This design was run with modified .lib files in place of the original ASAP7 PDK's. Gate delays, capacitances and power were changed (see the excerpt below), so these are not the results of the original ASAP7. The PDK's .lef, .gds and wire RC files are unchanged.

<file path="src/rtl/bpsk_pkg.sv">
// Shared constants and state encoding for the BPSK demapper / word packer.
package bpsk_pkg;
    localparam int WORD_BITS      = 128;
    localparam int SAMPLE_W       = 11;
    localparam int THRESH_DEFAULT = 64;
    localparam int CNT_W          = 8;

    typedef enum logic {
        EMPTY = 1'b0,
        FULL  = 1'b1
    } state_t;
endpackage

</file>
<file path="src/rtl/bpsk_slicer.sv">
// Combinational BPSK hard decision plus low-confidence flag from the in-phase sample.
module bpsk_slicer
    import bpsk_pkg::*;
#(
    parameter int THRESH = THRESH_DEFAULT
) (
    input  logic signed [SAMPLE_W-1:0] xr_i,
    output logic                       bit_o,
    output logic                       lowconf_o
);

    logic [SAMPLE_W-1:0] mag;

    // The most negative code has no positive twin, so it saturates to the largest magnitude.
    always_comb begin
        bit_o = xr_i[SAMPLE_W-1];
        if (xr_i == {1'b1, {(SAMPLE_W-1){1'b0}}}) begin
            mag = {1'b0, {(SAMPLE_W-1){1'b1}}};
        end else if (xr_i[SAMPLE_W-1]) begin
            mag = -xr_i;
        end else begin
            mag = xr_i;
        end
        lowconf_o = (32'(mag) < THRESH);
    end

endmodule

</file>
<file path="src/rtl/bpsk_demap_pack.sv">
// Packs BPSK hard decisions into 128-bit words with a low-confidence count and a one-deep output hold.
module bpsk_demap_pack #(
    parameter int THRESH    = bpsk_pkg::THRESH_DEFAULT,
    parameter int WORD_BITS = bpsk_pkg::WORD_BITS
) (
    input  logic                                 CLK,
    input  logic                                 RST,
    input  logic                                 ce,
    input  logic                                 valid_i,
    input  logic signed [bpsk_pkg::SAMPLE_W-1:0] xr,
    input  logic signed [bpsk_pkg::SAMPLE_W-1:0] xi,
    output logic [WORD_BITS-1:0]                 data_o,
    output logic                                 valid_o,
    input  logic                                 ack_i,
    output logic [bpsk_pkg::CNT_W-1:0]           lowconf_o,
    output logic                                 overflow_o,
    output logic [bpsk_pkg::CNT_W-1:0]           bitcnt_o
);
    import bpsk_pkg::*;

    localparam int IDX_W = $clog2(WORD_BITS);

    logic                 accept;
    logic                 sampleBit;
    logic                 sampleLow;
    logic                 wordDone;
    logic [WORD_BITS-1:0] wordData;
    logic [CNT_W-1:0]     wordLow;

    logic [WORD_BITS-1:0] shiftQ, shiftD;
    logic [CNT_W-1:0]     bitcntQ, bitcntD;
    logic [CNT_W-1:0]     partialLowQ, partialLowD;

    state_t               stateQ;
    logic [WORD_BITS-1:0] dataQ;
    logic [CNT_W-1:0]     lowconfQ;
    logic                 overflowQ;

    logic                 unusedXi;
    assign unusedXi = ^xi;

    bpsk_slicer #(
        .THRESH   (THRESH)
    ) uSlicer (
        .xr_i     (xr),
        .bit_o    (sampleBit),
        .lowconf_o(sampleLow)
    );

    assign accept = ce & valid_i;

    // wordData/wordLow always include the current sample so the completing word can load directly.
    always_comb begin
        shiftD      = shiftQ;
        bitcntD     = bitcntQ;
        partialLowD = partialLowQ;
        wordDone    = 1'b0;
        wordData    = shiftQ;
        wordData[bitcntQ[IDX_W-1:0]] = sampleBit;
        wordLow     = partialLowQ + {{(CNT_W-1){1'b0}}, sampleLow};
        if (accept) begin
            if (bitcntQ == CNT_W'(WORD_BITS - 1)) begin
                wordDone    = 1'b1;
                shiftD      = '0;
                bitcntD     = '0;
                partialLowD = '0;
            end else begin
                shiftD      = wordData;
                bitcntD     = bitcntQ + 1'b1;
                partialLowD = wordLow;
            end
        end
    end

    always_ff @(posedge CLK) begin
        if (!RST) begin
            shiftQ      <= '0;
            bitcntQ     <= '0;
            partialLowQ <= '0;
        end else begin
            shiftQ      <= shiftD;
            bitcntQ     <= bitcntD;
            partialLowQ <= partialLowD;
        end
    end

    // Output hold: a word completing while the previous one is still unacknowledged is dropped.
    always_ff @(posedge CLK) begin
        if (!RST) begin
            stateQ    <= EMPTY;
            dataQ     <= '0;
            lowconfQ  <= '0;
            overflowQ <= 1'b0;
        end else begin
            case (stateQ)
                EMPTY: begin
                    if (wordDone) begin
                        dataQ    <= wordData;
                        lowconfQ <= wordLow;
                        stateQ   <= FULL;
                    end
                end
                FULL: begin
                    if (wordDone && ack_i) begin
                        dataQ    <= wordData;
                        lowconfQ <= wordLow;
                    end else if (wordDone) begin
                        overflowQ <= 1'b1;
                    end else if (ack_i) begin
                        stateQ <= EMPTY;
                    end
                end
                default: stateQ <= EMPTY;
            endcase
        end
    end

    assign data_o     = dataQ;
    assign valid_o    = (stateQ == FULL);
    assign lowconf_o  = lowconfQ;
    assign overflow_o = overflowQ;
    assign bitcnt_o   = bitcntQ;

endmodule

</file>
<file path="config.mk">
export PLATFORM = asap7
export DESIGN_NAME = bpsk_demap_pack
export DESIGN_NICKNAME = d
export VERILOG_FILES = /design/src/rtl/bpsk_pkg.sv /design/src/rtl/bpsk_slicer.sv /design/src/rtl/bpsk_demap_pack.sv
export SDC_FILE = /design/constraint.sdc
export NUM_CORES = 1
export LEC_CHECK = 0
export ABC_AREA = 1
export BUFFER_PORTS_ARGS = -buffer_cell BUFx2_ASAP7_75t_R
export CORE_MARGIN = 1.2
export CORE_UTILIZATION = 45
export CORNER = TC
export CTS_CLUSTER_DIAMETER = 50
export CTS_CLUSTER_SIZE = 20
export DETAILED_ROUTE_END_ITERATION = 8
export GPL_ROUTABILITY_DRIVEN = 0
export PLACE_DENSITY = 0.65
export SETUP_SLACK_MARGIN = 40.0
export SYNTH_ARGS = -nofsm -noshare
export SYNTH_HDL_FRONTEND = slang
export SYNTH_SLANG_ARGS = --single-unit
export TC_NLDM_LIB_FILES = /design/modified/asap7sc7p5t_AO_RVT_TT_nldm_211120.lib /design/modified/asap7sc7p5t_INVBUF_RVT_TT_nldm_220122.lib /design/modified/asap7sc7p5t_OA_RVT_TT_nldm_211120.lib /design/modified/asap7sc7p5t_SIMPLE_RVT_TT_nldm_211120.lib /design/modified/asap7sc7p5t_SEQ_RVT_TT_nldm_220123.lib
export TNS_END_PERCENT = 50
</file>
<file path="constraint.sdc">
# times in ps, capacitances in fF
create_clock -name CLK -period 490 [get_ports CLK]
set_clock_uncertainty 5 [all_clocks]
set_input_delay 0 -clock CLK [delete_from_list [all_inputs] [get_ports CLK]]
set_output_delay 0 -clock CLK [all_outputs]
set_load 5 [all_outputs]
</file>
<file path="asap7_excerpts/config.mk">
# From asap7/config.mk (excerpt)
# The design's config.mk overrides what is set with ?=.
export DONT_USE_CELLS          = *x1p*_ASAP7* *xp*_ASAP7*
export DONT_USE_CELLS          += SDF* ICG*
export IO_PLACER_H             ?= M4
export IO_PLACER_V             ?= M5
export MIN_ROUTING_LAYER       ?= M2
export MIN_CLK_ROUTING_LAYER   ?= M4
export MAX_ROUTING_LAYER       ?= M7
</file>
<file path="asap7_excerpts/tech.lef">
# From asap7/lef/asap7_tech_1x_201209.lef (excerpt)
LAYER M2
  TYPE ROUTING ;
  DIRECTION HORIZONTAL ;
  WIDTH 0.018 ;
  PITCH 0.045 0.036 ;
END M2
LAYER M3
  TYPE ROUTING ;
  DIRECTION VERTICAL ;
  PITCH 0.036 ;
  WIDTH 0.018 ;
END M3
LAYER M4
  TYPE ROUTING ;
  DIRECTION HORIZONTAL ;
  PITCH 0.048 ;
  WIDTH 0.024 ;
END M4
LAYER M5
  TYPE ROUTING ;
  DIRECTION VERTICAL ;
  PITCH 0.048 ;
  WIDTH 0.024 ;
END M5
LAYER M6
  TYPE ROUTING ;
  DIRECTION HORIZONTAL ;
  PITCH 0.064 ;
  WIDTH 0.032 ;
END M6
LAYER M7
  TYPE ROUTING ;
  DIRECTION VERTICAL ;
  PITCH 0.064 ;
  WIDTH 0.032 ;
  TYPE ROUTING ;
  DIRECTION VERTICAL ;
END M7
# From asap7/lef/asap7sc7p5t_28_R_1x_220121a.lef (excerpt)
SITE asap7sc7p5t
  CLASS CORE ;
  SIZE 0.054 BY 0.270 ;
END asap7sc7p5t
</file>
<file path="asap7_excerpts/setRC.tcl">
# From asap7/setRC.tcl (excerpt)
# Resistance in kohm and capacitance in fF, per um of wire. Final timing uses extracted values instead.
set_layer_rc -layer M2 -resistance 4.62311E-02 -capacitance 1.84542E-01
set_layer_rc -layer M3 -resistance 3.63251E-02 -capacitance 1.53955E-01
set_layer_rc -layer M4 -resistance 2.03083E-02 -capacitance 1.89434E-01
set_layer_rc -layer M5 -resistance 1.93005E-02 -capacitance 1.71593E-01
set_layer_rc -layer M6 -resistance 1.18619E-02 -capacitance 1.76146E-01
set_layer_rc -layer M7 -resistance 1.25311E-02 -capacitance 1.47030E-01
set_wire_rc -signal -resistance 3.23151E-02 -capacitance 1.73323E-01
set_wire_rc -clock -resistance 5.13971E-02 -capacitance 1.44549E-01
</file>
<file path="asap7_excerpts/modified/cells.lib">
/* modified .lib: these are not the original PDK's values */
/* Excerpt of the modified library that the flow read. It holds, for a selection of cell families,
   the type with the most total area after synthesis (run 1). Some cells of the worst setup path
   after synthesis (run 1) are included. Delay tables are given for some arcs of that path, cut to
   the rows and columns near its slews and loads. Of an arc's conditions, only those that set its
   delay on the path are kept. The other tables are samples, cut to their first index points. All
   files have the units and conditions of the first. Other cells, attributes and tables are omitted.
   */
/* /design/modified/asap7sc7p5t_AO_RVT_TT_nldm_211120.lib (modified) */
library (asap7sc7p5t_AO_RVT_TT_nldm_211120) {
  delay_model : table_lookup;
  capacitive_load_unit (1,ff);
  leakage_power_unit : "1pW";
  time_unit : "1ps";
  voltage_unit : "1V";
  nom_voltage : 0.7;
  lu_table_template (delay_template_7x7_x1) {
    variable_1 : input_net_transition;
    variable_2 : total_output_net_capacitance;
  }
  power_lut_template (power_template_7x7_x1) {
    variable_1 : input_transition_time;
    variable_2 : total_output_net_capacitance;
  }
  cell (AOI21x1_ASAP7_75t_R) {
    area : 0.11664;
    leakage_power () {
      value : 175.203;
    }
    pin (Y) {
      direction : output;
      function : "(!A1 * !B) + (!A2 * !B)";
      max_capacitance : 23.04;
      timing () {
        related_pin : "B";
        timing_sense : negative_unate;
        timing_type : combinational;
        when : "(A1 * !A2)";
        cell_rise (delay_template_7x7_x1) {
          index_1 ("10, 20, 40");
          index_2 ("0.36, 0.72, 1.44, 2.88, 5.76");
          values ( \
            "10.923, 12.4593, 15.5822, 21.6365, 33.5241", \
            "13.8617, 15.7734, 18.9985, 24.9834, 36.9099", \
            "17.8479, 20.3202, 24.6898, 31.8921, 43.9958" \
          );
        }
      }
      internal_power () {
        related_pin : "B";
        when : "(!A1 * !A2)";
        rise_power (power_template_7x7_x1) {
          index_1 ("5, 10, 20");
          index_2 ("0.36, 0.72, 1.44");
          values ( \
            "0.256194, 0.26018, 0.265044", \
            "0.250391, 0.255349, 0.259835", \
            "0.250127, 0.250065, 0.251621" \
          );
        }
      }
    }
    pin (A1) {
      direction : input;
      capacitance : 0.801014;
      rise_capacitance : 0.791158;
      fall_capacitance : 0.801014;
    }
    pin (A2) {
      direction : input;
      capacitance : 0.693568;
      rise_capacitance : 0.693568;
      fall_capacitance : 0.692975;
    }
    pin (B) {
      direction : input;
      capacitance : 0.816746;
      rise_capacitance : 0.816746;
      fall_capacitance : 0.815328;
    }
  }
}
/* /design/modified/asap7sc7p5t_INVBUF_RVT_TT_nldm_220122.lib (modified) */
library (asap7sc7p5t_INVBUF_RVT_TT_nldm_211120) {
  lu_table_template (delay_template_7x7_x1) {
    variable_1 : input_net_transition;
    variable_2 : total_output_net_capacitance;
  }
  cell (BUFx2_ASAP7_75t_R) {
    area : 0.0729;
    leakage_power () {
      value : 151.433;
    }
    pin (Y) {
      direction : output;
      function : "A";
      max_capacitance : 92.16;
    }
    pin (A) {
      direction : input;
      capacitance : 0.539622;
      rise_capacitance : 0.539622;
      fall_capacitance : 0.539572;
    }
  }
  cell (BUFx3_ASAP7_75t_R) {
    area : 0.08748;
    pin (Y) {
      direction : output;
      function : "A";
      max_capacitance : 92.16;
      timing () {
        related_pin : "A";
        timing_sense : positive_unate;
        timing_type : combinational;
        cell_fall (delay_template_7x7_x1) {
          index_1 ("5, 10, 20");
          index_2 ("5.76, 11.52");
          values ( \
            "36.4269, 47.1334", \
            "39.161, 49.9039", \
            "45.0362, 55.5065" \
          );
        }
      }
    }
    pin (A) {
      direction : input;
      capacitance : 0.635886;
      rise_capacitance : 0.635886;
      fall_capacitance : 0.635862;
    }
  }
  cell (INVx1_ASAP7_75t_R) {
    area : 0.04374;
    leakage_power () {
      value : 69.0644;
    }
    pin (Y) {
      direction : output;
      function : "!A";
      max_capacitance : 46.08;
      timing () {
        related_pin : "A";
        timing_sense : negative_unate;
        timing_type : combinational;
        cell_rise (delay_template_7x7_x1) {
          index_1 ("40, 80");
          index_2 ("2.88, 5.76, 11.52, 23.04");
          values ( \
            "39.5305, 55.9467, 87.5182, 150.917", \
            "54.237, 76.0474, 109.134, 172.242" \
          );
        }
      }
    }
    pin (A) {
      direction : input;
      capacitance : 0.588932;
      rise_capacitance : 0.588932;
      fall_capacitance : 0.588665;
    }
  }
}
/* /design/modified/asap7sc7p5t_OA_RVT_TT_nldm_211120.lib (modified) */
library (asap7sc7p5t_OA_RVT_TT_nldm_211120) {
  lu_table_template (delay_template_7x7_x1) {
    variable_1 : input_net_transition;
    variable_2 : total_output_net_capacitance;
  }
  cell (OAI21x1_ASAP7_75t_R) {
    area : 0.11664;
    leakage_power () {
      value : 156.895;
    }
    pin (Y) {
      direction : output;
      function : "(!A1 * !A2) + (!B)";
      max_capacitance : 46.08;
      timing () {
        related_pin : "A2";
        timing_sense : negative_unate;
        timing_type : combinational;
        cell_fall (delay_template_7x7_x1) {
          index_1 ("20, 40");
          index_2 ("0.72, 1.44, 2.88");
          values ( \
            "15.0108, 18.2224, 24.1007", \
            "18.9838, 22.8635, 29.6669" \
          );
        }
      }
    }
    pin (A1) {
      direction : input;
      capacitance : 0.94554;
      rise_capacitance : 0.94554;
      fall_capacitance : 0.932493;
    }
    pin (A2) {
      direction : input;
      capacitance : 0.809622;
      rise_capacitance : 0.809622;
      fall_capacitance : 0.809559;
    }
    pin (B) {
      direction : input;
      capacitance : 1.06309;
      rise_capacitance : 1.06127;
      fall_capacitance : 1.06309;
    }
  }
}
/* /design/modified/asap7sc7p5t_SIMPLE_RVT_TT_nldm_211120.lib (modified) */
library (asap7sc7p5t_SIMPLE_RVT_TT_nldm_211120) {
  lu_table_template (delay_template_7x7_x1) {
    variable_1 : input_net_transition;
    variable_2 : total_output_net_capacitance;
  }
  power_lut_template (power_template_7x7_x1) {
    variable_1 : input_transition_time;
    variable_2 : total_output_net_capacitance;
  }
  cell (AND2x2_ASAP7_75t_R) {
    area : 0.08748;
    pin (Y) {
      direction : output;
      function : "(A * B)";
      max_capacitance : 92.16;
      timing () {
        related_pin : "B";
        timing_sense : positive_unate;
        timing_type : combinational;
        cell_fall (delay_template_7x7_x1) {
          index_1 ("20, 40");
          index_2 ("1.44, 2.88, 5.76");
          values ( \
            "38.2648, 43.1183, 51.4544", \
            "48.4072, 53.4291, 61.7395" \
          );
        }
      }
    }
    pin (A) {
      direction : input;
      capacitance : 0.381828;
      rise_capacitance : 0.381828;
      fall_capacitance : 0.371381;
    }
    pin (B) {
      direction : input;
      capacitance : 0.415794;
      rise_capacitance : 0.41556;
      fall_capacitance : 0.415794;
    }
  }
  cell (AND3x1_ASAP7_75t_R) {
    area : 0.08748;
    leakage_power () {
      value : 175.322;
    }
    pin (Y) {
      direction : output;
      function : "(A * B * C)";
      max_capacitance : 46.08;
    }
    pin (A) {
      direction : input;
      capacitance : 0.465906;
      rise_capacitance : 0.465391;
      fall_capacitance : 0.465906;
    }
    pin (B) {
      direction : input;
      capacitance : 0.436882;
      rise_capacitance : 0.436882;
      fall_capacitance : 0.42747;
    }
    pin (C) {
      direction : input;
      capacitance : 0.436309;
      rise_capacitance : 0.436309;
      fall_capacitance : 0.426029;
    }
  }
  cell (NAND2x1_ASAP7_75t_R) {
    area : 0.08748;
    leakage_power () {
      value : 125.905;
    }
    pin (Y) {
      direction : output;
      function : "(!A) + (!B)";
      max_capacitance : 46.08;
      timing () {
        related_pin : "A";
        timing_sense : negative_unate;
        timing_type : combinational;
        cell_rise (delay_template_7x7_x1) {
          index_1 ("10, 20, 40");
          index_2 ("1.44, 2.88, 5.76");
          values ( \
            "15.4571, 21.3345, 33.034", \
            "19.1296, 25.0799, 36.7788", \
            "25.8267, 32.7881, 44.596" \
          );
        }
      }
    }
    pin (A) {
      direction : input;
      capacitance : 0.930772;
      rise_capacitance : 0.930772;
      fall_capacitance : 0.896733;
    }
    pin (B) {
      direction : input;
      capacitance : 0.930911;
      rise_capacitance : 0.929512;
      fall_capacitance : 0.930911;
    }
  }
  cell (NOR2x1_ASAP7_75t_R) {
    area : 0.08748;
    leakage_power () {
      value : 95.1928;
    }
    pin (Y) {
      direction : output;
      function : "(!A * !B)";
      max_capacitance : 46.08;
      timing () {
        related_pin : "B";
        timing_sense : negative_unate;
        timing_type : combinational;
        cell_fall (delay_template_7x7_x1) {
          index_1 ("20, 40, 80, 160");
          index_2 ("0.72, 1.44, 2.88, 5.76");
          values ( \
            "11.098, 14.0924, 18.8737, 27.834", \
            "14.5144, 18.5957, 24.8941, 34.5741", \
            "19.179, 24.6625, 33.3492, 46.2675", \
            "25.6264, 33.1088, 44.9271, 62.786" \
          );
        }
      }
      internal_power () {
        related_pin : "B";
        rise_power (power_template_7x7_x1) {
          index_1 ("5, 10");
          index_2 ("0.72, 1.44, 2.88");
          values ( \
            "0.307909, 0.313944, 0.31828", \
            "0.298148, 0.307433, 0.310009" \
          );
        }
      }
    }
    pin (A) {
      direction : input;
      capacitance : 0.781061;
      rise_capacitance : 0.75172;
      fall_capacitance : 0.781061;
    }
    pin (B) {
      direction : input;
      capacitance : 0.7934;
      rise_capacitance : 0.7934;
      fall_capacitance : 0.791474;
    }
  }
  cell (OR3x1_ASAP7_75t_R) {
    area : 0.08748;
    leakage_power () {
      value : 81.9928;
    }
    pin (Y) {
      direction : output;
      function : "(A) + (B) + (C)";
      max_capacitance : 46.08;
      timing () {
        related_pin : "A";
        timing_sense : positive_unate;
        timing_type : combinational;
        cell_rise (delay_template_7x7_x1) {
          index_1 ("5, 10");
          index_2 ("0.72, 1.44, 2.88");
          values ( \
            "13.7038, 16.8559, 22.8461", \
            "15.4298, 18.5759, 24.5756" \
          );
        }
      }
    }
    pin (A) {
      direction : input;
      capacitance : 0.485037;
      rise_capacitance : 0.485037;
      fall_capacitance : 0.483318;
    }
    pin (B) {
      direction : input;
      capacitance : 0.453511;
      rise_capacitance : 0.444229;
      fall_capacitance : 0.453511;
    }
    pin (C) {
      direction : input;
      capacitance : 0.453745;
      rise_capacitance : 0.443598;
      fall_capacitance : 0.453745;
    }
  }
  cell (XOR2x2_ASAP7_75t_R) {
    area : 0.16038;
    leakage_power () {
      value : 232.116;
    }
    pin (Y) {
      direction : output;
      function : "(A * !B) + (!A * B)";
      max_capacitance : 92.16;
      timing () {
        related_pin : "A";
        timing_sense : positive_unate;
        timing_type : combinational;
        when : "!B";
        cell_rise (delay_template_7x7_x1) {
          index_1 ("5, 10, 20");
          index_2 ("1.44, 2.88");
          values ( \
            "19.0378, 22.2665", \
            "20.0348, 23.2613", \
            "21.8833, 25.0948" \
          );
        }
      }
    }
    pin (A) {
      direction : input;
      capacitance : 0.874795;
      rise_capacitance : 0.79719;
      fall_capacitance : 0.874795;
    }
    pin (B) {
      direction : input;
      capacitance : 0.923429;
      rise_capacitance : 0.923429;
      fall_capacitance : 0.91612;
    }
  }
}
/* /design/modified/asap7sc7p5t_SEQ_RVT_TT_nldm_220123.lib (modified) */
library (asap7sc7p5t_SEQ_RVT_TT_nldm_220123) {
  lu_table_template (delay_template_7x7) {
    variable_1 : input_net_transition;
    variable_2 : total_output_net_capacitance;
  }
  power_lut_template (passive_power_template_7x1) {
    variable_1 : input_transition_time;
  }
  cell (DFFHQNx1_ASAP7_75t_R) {
    area : 0.2916;
    leakage_power () {
      value : 298.658;
    }
    pin (QN) {
      direction : output;
      function : "IQN";
      max_capacitance : 46.08;
      timing () {
        related_pin : "CLK";
        timing_sense : non_unate;
        timing_type : rising_edge;
        cell_fall (delay_template_7x7) {
          index_1 ("5, 10");
          index_2 ("2.88, 5.76");
          values ( \
            "94.3118, 114.194", \
            "97.093, 116.976" \
          );
        }
      }
    }
    pin (CLK) {
      direction : input;
      capacitance : 0.375041;
      rise_capacitance : 0.374829;
      fall_capacitance : 0.375041;
      internal_power () {
        when : "(!D * !QN)";
        fall_power (passive_power_template_7x1) {
          index_1 ("5, 10");
          values ( \
            "0.45907, 0.456324" \
          );
        }
      }
    }
    pin (D) {
      direction : input;
      capacitance : 0.441469;
      rise_capacitance : 0.441469;
      fall_capacitance : 0.439008;
    }
    ff (IQN,IQNN) {
      clocked_on : "CLK";
      next_state : "!D";
    }
  }
}
</file>
Results with the modified .lib:
# Word-level counts from Yosys, hierarchy flattened
# Index checks and enable logic that the tools add are counted.
[classes]
n_shift = 0
n_eq_ne = 4
multipliers = 0
div_mod_pow = 0
reduce_logical = 4
n_lt_le_gt_ge = 3
addsub = 3
mux = 21
bitwise_logic = 3
[ops]
columns = ["operator", "count"]
rows = [
  ["128-bit 2-to-1 mux", 3],
  ["128-bit case mux with 2 select lines", 1],
  ["128-bit bitwise mux", 1],
  ["8-bit 2-to-1 mux", 4],
  ["11-bit 2-to-1 mux", 2],
  ["8-bit case mux with 2 select lines", 1],
  ["11-bit == test (second input constant)", 1],
  ["11-bit by 7-bit less-than comparator with 1-bit output (second input constant)", 1],
  ["11-bit negator", 1],
  ["8-bit by 1-bit adder with 8-bit output", 1],
  ["8-bit by 1-bit adder with 8-bit output (second input constant)", 1],
  ["8-bit by 7-bit == test with 1-bit output (second input constant)", 1],
  ["7-bit by 8-bit less-than comparator with 1-bit output (second input constant)", 1],
  ["1-bit demux with 7-bit select", 1],
  ["7-bit by 1-bit >= comparator with 1-bit output (second input constant)", 1],
  ["1-bit 2-to-1 mux", 7],
  ["3-bit AND reduction", 1],
  ["1-bit logical AND", 2],
  ["2-bit by 1-bit != test with 1-bit output (second input constant)", 1],
  ["2-bit != test (second input constant)", 1],
  ["1-bit NOT", 2],
  ["1-bit case mux with 2 select lines", 1],
  ["2-bit AND reduction", 1],
  ["1-bit AND", 1],
]
[word_totals]
mem_count = 0
ram_bits = 0
register_bits = 282
romBits = 0
latch_bits = 0

# Logic depth before layout (Yosys ltp)
# Gate-level depths: netlist (run 1).
[logic_depth]
word_depth = 7
depth_mapped = 11

# Modules after synthesis
# Synthesis (run 1) repeated with hierarchy kept, for this count alone.
[hier_totals]
cells_unflattened = 2190
area_unflattened_um2 = 259.714
[by_module_without_submodules]
columns = ["mod", "n_inst", "cells_per_inst", "area_each_um2", "seq_area_each_um2"]
rows = [
  ["bpsk_demap_pack", 1, 2174, 258.241, 82.231],
  ["bpsk_slicer", 1, 16, 1.473, 0.000],
]

# Worst setup path before layout (run 1)
# No wires, ideal clock.
[synth_timing]
path_kind = "register to register"
startpoint = "register bitcntQ[5], in the netlist bitcnt_o[5]"
endpoint = "register dataQ[89], in the netlist data_o[89]"
path_slack_ps = 84.0
path_buffers = 1
period_less_slack_ps = 406.0
setup_time_ps = 33.9
t_required_ps = 451.1
arrival_ps = 367.1
path_stages_with_launch = 10
path_cell_list = "DFFHQNx1 INVx1 NOR2x1 AND2x2 BUFx3 NAND2x1 NOR2x1 AOI21x1 OAI21x1 AOI21x1"
[synth_via]
elab_chain_cells = 7
elab_cells_between_ends = 16
classes_between = "order compare (2); eq/ne (3); mux (8); reduce/logical (3)"
[synth_lines]
columns = ["item", "line_no", "source"]
rows = [
  ["start, declared", "bpsk_demap_pack.sv:31", "logic [CNT_W-1:0] bitcntQ, bitcntD;"],
  ["start signal, assigned", "bpsk_demap_pack.sv:82", "bitcntQ <= bitcntD;"],
  ["7-bit by 8-bit less-than comparator with 1-bit output (implied by the code) or 7-bit by 1-bit >= comparator with 1-bit output (tied branches)", "bpsk_demap_pack.sv:59", "wordData[bitcntQ[IDX_W-1:0]] = sampleBit;"],
  ["1-bit logical AND (implied by the code)", "bpsk_demap_pack.sv:59", ""],
  ["1-bit 2-to-1 mux (implied by the code)", "bpsk_demap_pack.sv:59", ""],
  ["1-bit demux with 7-bit select", "bpsk_demap_pack.sv:59", ""],
  ["128-bit bitwise mux", "bpsk_demap_pack.sv:59", ""],
  ["128-bit 2-to-1 mux (on tied branches)", "bpsk_demap_pack.sv:104, bpsk_demap_pack.sv:97", ""],
  ["128-bit case mux with 2 select lines", "bpsk_demap_pack.sv:95", "case (stateQ)"],
  ["end signal, assigned", "bpsk_demap_pack.sv:98", "dataQ <= wordData;"],
  ["end signal, assigned", "bpsk_demap_pack.sv:105", "dataQ <= wordData;"],
  ["end, declared", "bpsk_demap_pack.sv:35", "logic [WORD_BITS-1:0] dataQ;"],
]
# Parallel ways exist; a longest one is shown, timed or not. The select of a mux whose other input is x is not followed.
# A chain may end at the register's enable or synchronous reset.

# Worst setup path after layout (run 1)
[layout_timing]
startpoint = "register bitcntQ[2], in the netlist bitcnt_o[2]"
endpoint = "register dataQ[101], in the netlist data_o[101]"
# The elaborated chain is that of the path after synthesis.

# The excerpt's cells in the synthesized netlist (run 1)
[synth_cells_by_type]
columns = ["lib_cell", "count", "area_um2"]
rows = [
  ["DFFHQNx1", 282, 82.231],
  ["NOR2x1", 523, 45.752],
  ["AOI21x1", 204, 23.795],
  ["INVx1", 239, 10.454],
  ["NAND2x1", 119, 10.410],
  ["BUFx2", 89, 6.488],
  ["OAI21x1", 39, 4.549],
  ["BUFx3", 18, 1.575],
  ["AND3x1", 13, 1.137],
  ["XOR2x2", 6, 0.962],
  ["OR3x1", 8, 0.700],
  ["AND2x2", 6, 0.525],
  ["types not in the excerpt (17)", 249, 32.295],
  ["all cells", 1795, 220.872],
]

# Worst setup path after synthesis (run 1), arc by arc
# No wires, ideal clock.
[synth_path_start]
path_kind = "register to register"
launch_clock_arrival_ps = 0.0
[synth_arcs]
columns = ["lib_cell", "pins", "edge_in_out", "in_slew_ps", "output_load_fF", "arc_delay_ps", "t_out_ps"]
rows = [
  ["DFFHQNx1", "CLK to QN", "rise to fall", 0.0, 3.05, 92.7, 92.7],
  ["INVx1", "A to Y", "fall to rise", 57.7, 7.05, 72.0, 164.7],
  ["NOR2x1", "B to Y", "rise to fall", 99.2, 1.81, 29.1, 193.9],
  ["AND2x2", "B to Y", "fall to fall", 31.8, 0.64, 41.5, 235.3],
  ["BUFx3", "A to Y", "fall to fall", 12.5, 7.24, 43.4, 278.7],
  ["NAND2x1", "A to Y", "fall to rise", 33.3, 1.49, 23.8, 302.5],
  ["NOR2x1", "B to Y", "rise to fall", 25.6, 0.82, 12.5, 315.0],
  ["AOI21x1", "B to Y", "fall to rise", 20.3, 1.58, 19.7, 334.7],
  ["OAI21x1", "A2 to Y", "rise to fall", 25.9, 0.82, 16.6, 351.3],
  ["AOI21x1", "B to Y", "fall to rise", 27.5, 0.44, 15.8, 367.1],
]
[synth_capture]
arrival_ps = 367.1
t_required_ps = 451.1
path_slack_ps = 84.0

Results with the modified .lib:
==> results of run 1 <==
## per-stage QoR
| step | total power (W) | hold slack [ps] | instances |
|---|---|---|---|
| after floorplan | 0.000615 | 15.0 | 1795 |
| after global placement | 0.000625 | 52.5 | 2037 |
| after detailed placement | 0.000625 | 53.0 | 2037 |
| after CTS | 0.00106 | 2.92 | 2090 |
| after global routing | 0.00108 | 5.49 | 2094 |
| final | 0.00105 | 7.59 | 2094 |
## state kept, by name, indices dropped and copies added (netlist names)
name	flops
lowconf_o	8
overflow_o	1
bitcnt_o	8
data_o	128
shiftQ	128
valid_o	1
partialLowQ	8
## worst min-delay path: stages
cell and delay [ps]:
BUFx2 24, BUFx3 28, BUFx2 38, INVx4 18, BUFx6f 55, NOR2x1 24
## what timing repair did
action	in CTS	in global routing
resized for setup	2	8
setup buffers	2	0
endpoints found under the setup margin	109	87
endpoints found under the hold margin	252	0
hold buffers	31	0
gates cloned	0	4
pin swaps	0	0
## per-layer routing
metal	GRT usage (%)	share of wire [%]	routed length (um)
M7	0	0	0
M6	0	0	0
M5	1.27	2.2	97
M4	2.66	7.9	355
M3	17.9	48	2170
M2	20.7	42	1860
## worst min-delay path by stage
stage | to | cells after the start | start
floorplan | lowconf_o[1] | 3 | ack_i
global placement | lowconf_o[1] | 4 | ack_i
detailed placement | valid_o | 3 | ack_i
CTS | data_o[30] | 6 | RST
global route | data_o[93] | 6 | RST
finish | shiftQ[26] | 6 | RST
## power breakdown
part	total [W]	internal (W)	switching [W]
Sequential	0.000542	0.000542	0.000000606
Combinational	0.0000618	0.0000151	0.0000464
Clock	0.000442	0.000232	0.000210
## cell type report
class / count / share of cell area [%]
multi-input cells: 1138 / 47.9
flip-flops and latches: 282 / 34.2
repair buffers: 244 / 8.71
inverters: 246 / 4.64
clock buffers: 19 / 2.35
well taps: 162 / 1.96
clock inverters: 1 / 0.157
repair inverters: 2 / 0.0969
## cells in the final DEF, fill, tap and decap left out, types with 2 or more instances in the layout
cell	n
AND2x2	6
AND3x1	13
AO21x1	96
AOI211x1	36
AOI21x1	204
AOI22x1	73
BUFx12f	5
BUFx16f	16
BUFx2	190
BUFx3	21
BUFx6f	25
BUFx8	3
DFFHQNx1	281
INVx1	237
INVx2	5
INVx4	2
INVx6	3
NAND2x1	119
NAND2x2	3
NOR2x1	523
NOR2x2	2
NOR3x1	2
OA21x2	3
OAI21x1	39
OR3x1	8
XOR2x2	6
## cell families (layout without fill, tap and decap cells)
kind of cell / count (synthesis) / count (layout) / share of synthesized area, %
buffers and inverters: 375 / 512 / 10.5
XOR/XNOR: 7 / 7 / 0.508
flip-flops: 282 / 282 / 37.2
AND/OR/NAND/NOR: 678 / 678 / 27.2
AO/OA/AOI/OAI: 453 / 453 / 24.6
==> flow_summary.yaml, run 1 <==
routing:
  vias_per_cell: 6.90
  wl_per_cell_um: 2.14
  ant_nets: 0
  vias: 14500
  drc: 0
  firstDrtPassIters: 4
  drtIter0Drc: 226
  drt-total-wl_mm: 4.49
worst_setup_path:
  cp-start-kind: "flip-flop"
  rrSetupSlack_ps: 49
  crit_path_max_incr_delay_ps: 120
  rr_startpoint: "bitcnt_o[2]"
  required_ps: 601
  crit_top_cell: "BUFx3"
  crit_slowest_cell: "DFFHQNx2"
  crit_chain: "BUFx3 > OR3x1 > INVx1 > BUFx3 > NAND2x1 > AOI21x1 > NOR2x1 > AOI211x1"
  worstSetupPathType: "reg -> reg"
  reg2reg_depth: 8
  endpoint_kind: "flip-flop"
  arrival_ps: 552
  crit_cells: 8
  cp_num_buf_inv: 3
  crit_start: "bitcnt_o[2]"
  crit_family: "buffers and inverters"
  cp_max_fo: 7
  endpoint: "data_o[101]"
  rr_endpoint: "data_o[101]"
synth:
  synth_most_common_cell: "NOR2x1"
  syn_nets: 1822
  synthFlopType: "DFFHQNx1"
  synth_common_cells: "523 x NOR2x1, 282 x DFFHQNx1, 239 x INVx1, 204 x AOI21x1, 119 x NAND2x1"
  netlist_area_sq_um: 221
  ys_warn_count: 1
  synth_top_area_share_pct: 37.2
  async_flop_share_pct: 0
  synth.distinct_cells: 29
  synth_cells: 1795
  synthTopCellsByArea: "DFFHQNx1 37%, NOR2x1 21%, AOI21x1 11%"
  yosysSeqAreaShare_pct: 37.2
  synth.ff_latch_count: 282
  yosysTopAreaCell: "DFFHQNx1"
  avgSynthCellArea_sq_um: 0.123
clock_network:
  cts_max_path_buffers: 3
  cts_buffers: 18
  htree_levels: 1
  clock_sinks: 282
  clock_latency_ps: 149
  path_clk_slew_ps: 23
  cts_tree: "done"
  clockRootBuffer: "BUFx8"
sta:
  relSlewSlack_pct: 23.8
  drv_slew: 0
  tns_ps: 0
  min_period_ps: 441
  tightest_slew_ps: 244
  grt_setup_unrepaired: "true"
  fin_ws_ps: 49.3
  setup_viol: 0
  finalCritPeriodShare_pct: 89.9
  fmax_mhz: 2270
  hold_viol_final: 0
floorplan:
  die-area_sq_um: 603
  io_pins: 173
  num_rows: 81
  die_h_um: 24.6
  die_width_um: 24.6
  start_util_pct: 45.7
  core_area_sq_um: 483
global_routing:
  grt_pass1_wl_mm: 7.08
  grt_use_total_pct: 8.75
  grt_pass1_vias: 14100
  grt_max_degree: 84
  grt_overflow: 0
hold_path:
  hp-class: "in -> reg"
finish:
  final_nets: 1959
  final_area_sq_um: 241
  fillers: 2554
  final_util_pct: 49.9
  area_delta_synth_final_pct: 9.02
  n_antenna_cell: 0
  multi_input_comb_area_sq_um: 115
  regArea_sq_um: 82.2
  drive_gt1_share_pct: 15.5
outcome:
  outcome: "complete, no violations"
place:
  placed_cell_area_sq_um: 231
  dpl.hpwl_mm: 3.01
  numPortBuffers: 161
  dp_worst_setup_slack_ps: 20.9
power_and_ir_drop:
  leakagePower_nw: 300
  p_per_area_mw_per_mm2: 4340
  peakVddDrop_v: 0.00339
job:
  maxCapViolations: 0
(Power assumes the default switching activity.)
==> inputs of run 2 (changes only) <==
--- a/config.mk
+++ b/config.mk
@@ -6,15 +6,14 @@
 export NUM_CORES = 1
 export LEC_CHECK = 0
 export ABC_AREA = 1
-export BUFFER_PORTS_ARGS = -buffer_cell BUFx2_ASAP7_75t_R
 export CORE_MARGIN = 1.2
 export CORE_UTILIZATION = 45
 export CORNER = TC
 export CTS_CLUSTER_DIAMETER = 50
 export CTS_CLUSTER_SIZE = 20
 export DETAILED_ROUTE_END_ITERATION = 8
-export GPL_ROUTABILITY_DRIVEN = 0
-export PLACE_DENSITY = 0.65
+export DONT_BUFFER_PORTS = 1
+export GPL_ROUTABILITY_DRIVEN = 1
 export SETUP_SLACK_MARGIN = 40.0
 export SYNTH_ARGS = -nofsm -noshare
 export SYNTH_HDL_FRONTEND = slang
Results with the modified .lib:
==> run 2 against run 1 <==
Hold slack got worse by 2.0 ps. Global-route usage rose by 0.086 points. Register-to-register slack gained 4 ps. Die area unchanged. Flip-flop and latch count is the same.
==> flow_summary.yaml, run 2 (synthesized netlist as in run 1, its figures left out) <==
global_routing:
  grt_pass1_vias: 13100
  grt_max_degree: 110
  grt_overflow: 0
  grt_use_total_pct: 8.83
  grt_pass1_wl_mm: 7.03
routing:
  drt-total-wl_mm: 4.51
  ant_nets: 0
  drtIter0Drc: 180
  wl_per_cell_um: 2.31
  firstDrtPassIters: 3
  vias: 13800
  vias_per_cell: 7.09
  drc: 0
finish:
  final_common_cell: "NOR2x1"
  area_delta_synth_final_pct: 4.42
  n_antenna_cell: 0
  multi_input_comb_area_sq_um: 115
  final_nets: 1816
  layout_common_cells: "523 x NOR2x1, 281 x DFFHQNx1, 237 x INVx1"
  final_area_sq_um: 231
  fillers: 2536
  drive_gt1_share_pct: 8.78
  regArea_sq_um: 82.2
sta:
  min_period_ps: 437
  drv_slew: 0
  tns_ps: 0
  grt_setup_unrepaired: "true"
  hold_viol_final: 0
  tightest_slew_ps: 311
  finalCritPeriodShare_pct: 89.2
  setup_viol: 0
  fmax_mhz: 2290
  relSlewSlack_pct: 2.76
power_and_ir_drop:
  p_per_area_mw_per_mm2: 4550
  peakVddDrop_v: 0.00382
  leakagePower_nw: 280
worst_setup_path:
  crit_path_max_incr_delay_ps: 117
  required_ps: 607
  worstSetupPathType: "reg -> reg"
  cp_max_fo: 6
  endpoint_kind: "flip-flop"
  cp-start-kind: "flip-flop"
  crit_family: "buffers and inverters"
  cp_num_buf_inv: 3
  arrival_ps: 554
  crit_chain: "INVx3 > OR3x1 > INVx1 > BUFx3 > NAND2x1 > NOR2x1 > AOI21x1 > AOI21x1 > NOR2x1"
  crit_slowest_cell: "DFFHQNx1"
clock_network:
  clock_sinks: 282
  cts_tree: "done"
  clock_latency_ps: 152
  clockRootBuffer: "BUFx8"
  htree_levels: 1
  path_clk_slew_ps: 24
  cts_max_path_buffers: 3
  cts_buffers: 18
place:
  gp_congestion: 0.533
  placed_cell_area_sq_um: 219
  numPortBuffers: 0
  dpl.hpwl_mm: 2.91
floorplan:
  die-area_sq_um: 603
  core_area_sq_um: 483
  io_pins: 173
  num_rows: 81
  die_h_um: 24.6
  die_width_um: 24.6
  start_util_pct: 45.7
hold_path:
  hp-class: "in -> reg"
job:
  maxCapViolations: 0
outcome:
  outcome: "complete, no violations"
[run 2: cell count changes in the layout (fill, tap and decap cells not counted), moves of 2 or more]
cell    delta
INVx6      -2
BUFx8      +4
BUFx3      +3
BUFx6f     -7
BUFx2    -143
[run 2: metrics by stage]
stage	utilization (%)	hold slack [ps]	std cells	setup WS, ps	total power [W]
final	47.7	5.58	1951	52.9	0.00105
after global placement	45.4	0.623	1875	36.2	0.000613
after detailed placement	45.4	-0.214	1875	29.1	0.000613
after global routing	47.7	0.672	1951	35.5	0.00108
after CTS	47.6	0.695	1946	40.0	0.00106
after floorplan	-	15.0	1795	84.0	0.000615
[run 2: power breakdown]
group	switching (W)	internal, W
registers	0.000000680	0.000542
logic	0.0000470	0.0000147
clock network	0.000212	0.000232
[run 2: per-layer routing]
| layer | up-vias | share of wire [%] | track usage, % | wire [um] |
|---|---|---|---|---|
| M1 | 5584 | - | - | - |
| M2 | 7605 | 44 | 22.4 | 2000 |
| M3 | 536 | 45 | 16.8 | 2040 |
| M4 | 98 | 7.8 | 2.55 | 351 |
| M5 | 0 | 2.5 | 1.44 | 114 |
| M6 | 0 | 0 | 0 | 0 |
| M7 | - | 0 | 0 | 0 |
[run 2: timing repair]
item	in CTS	in global routing
setup endpoints to repair	69	149
setup buffers	0	3
hold buffers	51	0
pin swaps	0	1
cloned	0	2
endpoints found under the hold margin	282	0
[run 2: cell type report]
cell class                 instances  share of cell area [%]
timing repair buffer             101                    4.70
timing repair inverter             2                  0.0822
tap                              162                    2.05
multi-input combinational       1138                    50.1
sequential                       282                    35.7
inverter                         246                    4.84
clock buffer                      19                    2.45
clock inverter                     1                   0.164
[run 2: worst register-to-register path: stages, from the launching register on]
cell and delay, ps:
DFFHQNx1 117, INVx3 52, OR3x1 45, INVx1 32
BUFx3 58, NAND2x1 30, NOR2x1 16, AOI21x1 32
AOI21x1 15, NOR2x1 12
[run 2: final timing paths]
kind	to	cells past startpoint	slack, ps	from
max	shiftQ[2]	9	53	bitcnt_o[0]
min reg2reg	data_o[89]	1	71	data_o[89]
max reg2reg	shiftQ[2]	9	53	bitcnt_o[0]
min	data_o[22]	5	6	RST
==> inputs of run 3 (changes only) <==
--- a/config.mk
+++ b/config.mk
@@ -6,14 +6,17 @@
 export NUM_CORES = 1
 export LEC_CHECK = 0
 export ABC_AREA = 1
+export CELL_PAD_IN_SITES_DETAIL_PLACEMENT = 1
+export CELL_PAD_IN_SITES_GLOBAL_PLACEMENT = 1
 export CORE_MARGIN = 1.2
-export CORE_UTILIZATION = 45
+export CORE_UTILIZATION = 50
 export CORNER = TC
 export CTS_CLUSTER_DIAMETER = 50
 export CTS_CLUSTER_SIZE = 20
 export DETAILED_ROUTE_END_ITERATION = 8
 export DONT_BUFFER_PORTS = 1
 export GPL_ROUTABILITY_DRIVEN = 1
+export PLACE_DENSITY_LB_ADDON = 0.1
 export SETUP_SLACK_MARGIN = 40.0
 export SYNTH_ARGS = -nofsm -noshare
 export SYNTH_HDL_FRONTEND = slang
Results with the modified .lib:
==> run 3 against run 2 <==
Via count rose by 1.2%. Global-route usage up 1.0 points. Register-to-register slack got worse by 9.9 ps. Clock power decreased by 32%. Flip-flop and latch count unchanged. Non-clock buffer count rose by 16. Final cell count is 0.36% higher. Critical path depth up 12. Utilization increased by 4.8 points. Design area decreased by 0.70%. Sequential power hardly changed. Wire length grew 3.2%. Critical endpoint is now partialLowQ[4].
==> flow_summary.yaml, run 3 (synthesized netlist as in run 1, its figures left out) <==
outcome:
  outcome: "complete, no violations"
sta:
  setup_viol: 0
  relSlewSlack_pct: 12.0
  min_period_ps: 447
  grt_setup_unrepaired: "true"
  fmax_mhz: 2240
  fin_ws_ps: 42.9
  finalCritPeriodShare_pct: 91.3
  tns_ps: 0
  hold_viol_final: 0
  drv_slew: 0
  tightest_slew_ps: 282
global_routing:
  grt_pass1_wl_mm: 7.23
  grt_use_total_pct: 9.87
  grt_pass1_vias: 13700
  grt_overflow: 0
  grt_max_degree: 113
clock_network:
  cts_max_path_buffers: 3
  clockRootBuffer: "BUFx4"
  clock_sinks: 282
  cts_tree: "done"
  cts_buffers: 18
  htree_levels: 1
  clock_latency_ps: 165
  path_clk_slew_ps: 34
routing:
  drtIter0Drc: 195
  wl_per_cell_um: 2.38
  vias_per_cell: 7.15
  ant_nets: 0
  firstDrtPassIters: 4
  highest_layer: "M5"
  drt-total-wl_mm: 4.65
  vias: 14000
  wl_m3_mm: 2.28
  drc: 0
  wl_m2_mm: 1.99
  dr_wl_m4_um: 290
hold_path:
  hp-class: "in -> reg"
  hp-start: "valid_i"
worst_setup_path:
  endpoint_kind: "flip-flop"
  arrival_ps: 581
  cp-start-kind: "input port"
  cp_num_buf_inv: 13
  crit_path_max_incr_delay_ps: 53
  crit_top_cell: "BUFx2"
  rr_startpoint: "valid_o"
  cp_max_fo: 8
  required_ps: 624
  crit_family: "buffers and inverters"
  worstSetupPathType: "in -> reg"
  crit_slowest_cell: "BUFx2"
  crit_chain: "BUFx2 > BUFx2 > BUFx2 > BUFx2 > BUFx8 > BUFx2 > NAND2x1 > BUFx2 > NOR3x1 > BUFx2 > AOI21x1 > BUFx2 > BUFx2 > BUFx2 > NOR2x1 > BUFx2 > INVx1 > NOR2x1 > XNOR2x2 > AOI21x1 > NOR2x1"
  crit_start: "xr[10]"
place:
  numPortBuffers: 0
  dp_worst_setup_slack_ps: 33.4
  gp_congestion: 0.536
  dp.cells: 1869
  placed_cell_area_sq_um: 219
  dpl.hpwl_mm: 3.01
floorplan:
  die-area_sq_um: 548
  core_area_sq_um: 436
  io_pins: 173
  die_width_um: 23.4
  start_util_pct: 50.7
  num_rows: 77
  die_h_um: 23.4
finish:
  drive_gt1_share_pct: 9.59
  final_area_sq_um: 229
  final_common_cell: "NOR2x1"
  area_delta_synth_final_pct: 3.70
  layout_common_cells: "523 x NOR2x1, 281 x DFFHQNx1, 237 x INVx1"
  n_antenna_cell: 0
  final_nets: 1831
  layout.cells.non_filler: 1958
power_and_ir_drop:
  peakVddDrop_v: 0.00221
  p_per_area_mw_per_mm2: 3970
  leakagePower_nw: 276
  total_power_w: 0.000909
job:
  maxCapViolations: 0
[run 3: cell count changes in the layout (fill, tap and decap cells not counted), sizes merged]
cell	before	now
INV	248	247
BUF	120	136
[run 3: worst register-to-register path, stage by stage, from the launching register on]
cell      delay [ps]
DFFHQNx1          99
NOR2x1            18
BUFx2             36
BUFx2             32
BUFx2             40
NOR2x2            30
INVx11            32
BUFx12f           87
AO21x1            33
NOR2x1            11
[run 3: what timing repair did]
item | 4_1_cts | 5_1_grt
hold buffers | 53 | 5
gates cloned | 0 | 4
setup buffers | 2 | 5
pin swaps | 0 | 1
endpoints found under the setup margin | 97 | 122
hold endpoints to repair | 282 | 44
[run 3: metrics by stage]
step	utilization (%)	hold slack, ps
after floorplan	-	15.0
after global placement	50.3	-0.794
after detailed placement	50.3	1.37
after CTS	52.1	-189
after global routing	52.6	0.810
final	52.6	8.67
[run 3: final timing paths]
path                                  endpoint  slack (ps)  depth (start not counted)
worst max register to register      data_o[82]          43                          9
worst max-delay path            partialLowQ[4]          43                         21
worst min-delay path                shiftQ[31]           9                          8
worst min register to register      data_o[19]          71                          1
[run 3: where the power goes]
group | total (W) | internal [W] | switching, W
clock | 0.000304 | 0.000117 | 0.000187
combinational | 0.0000638 | 0.0000164 | 0.0000472
sequential | 0.000541 | 0.000540 | 0.000000620
total | 0.000909 | 0.000674 | 0.000235
[run 3: metal layers]
layer / vias to the layer above / global-route usage [%]
M3: 417 / 20.4
M7: - / 0
M1: 5614 / -
M5: 0 / 1.53
M6: 0 / 0
M4: 109 / 2.37
M2: 7854 / 23.5
[run 3: layout make-up]
cell class,count,area [sq um]
flip-flops and latches,282,82.2
multi-input cells,1138,115
clock inverters,1,0.379
well taps,154,4.49
repair buffers,117,12.2
fillers,3015,207
inverters,246,11.1
clock buffers,19,3.11
repair inverters,1,0.0875
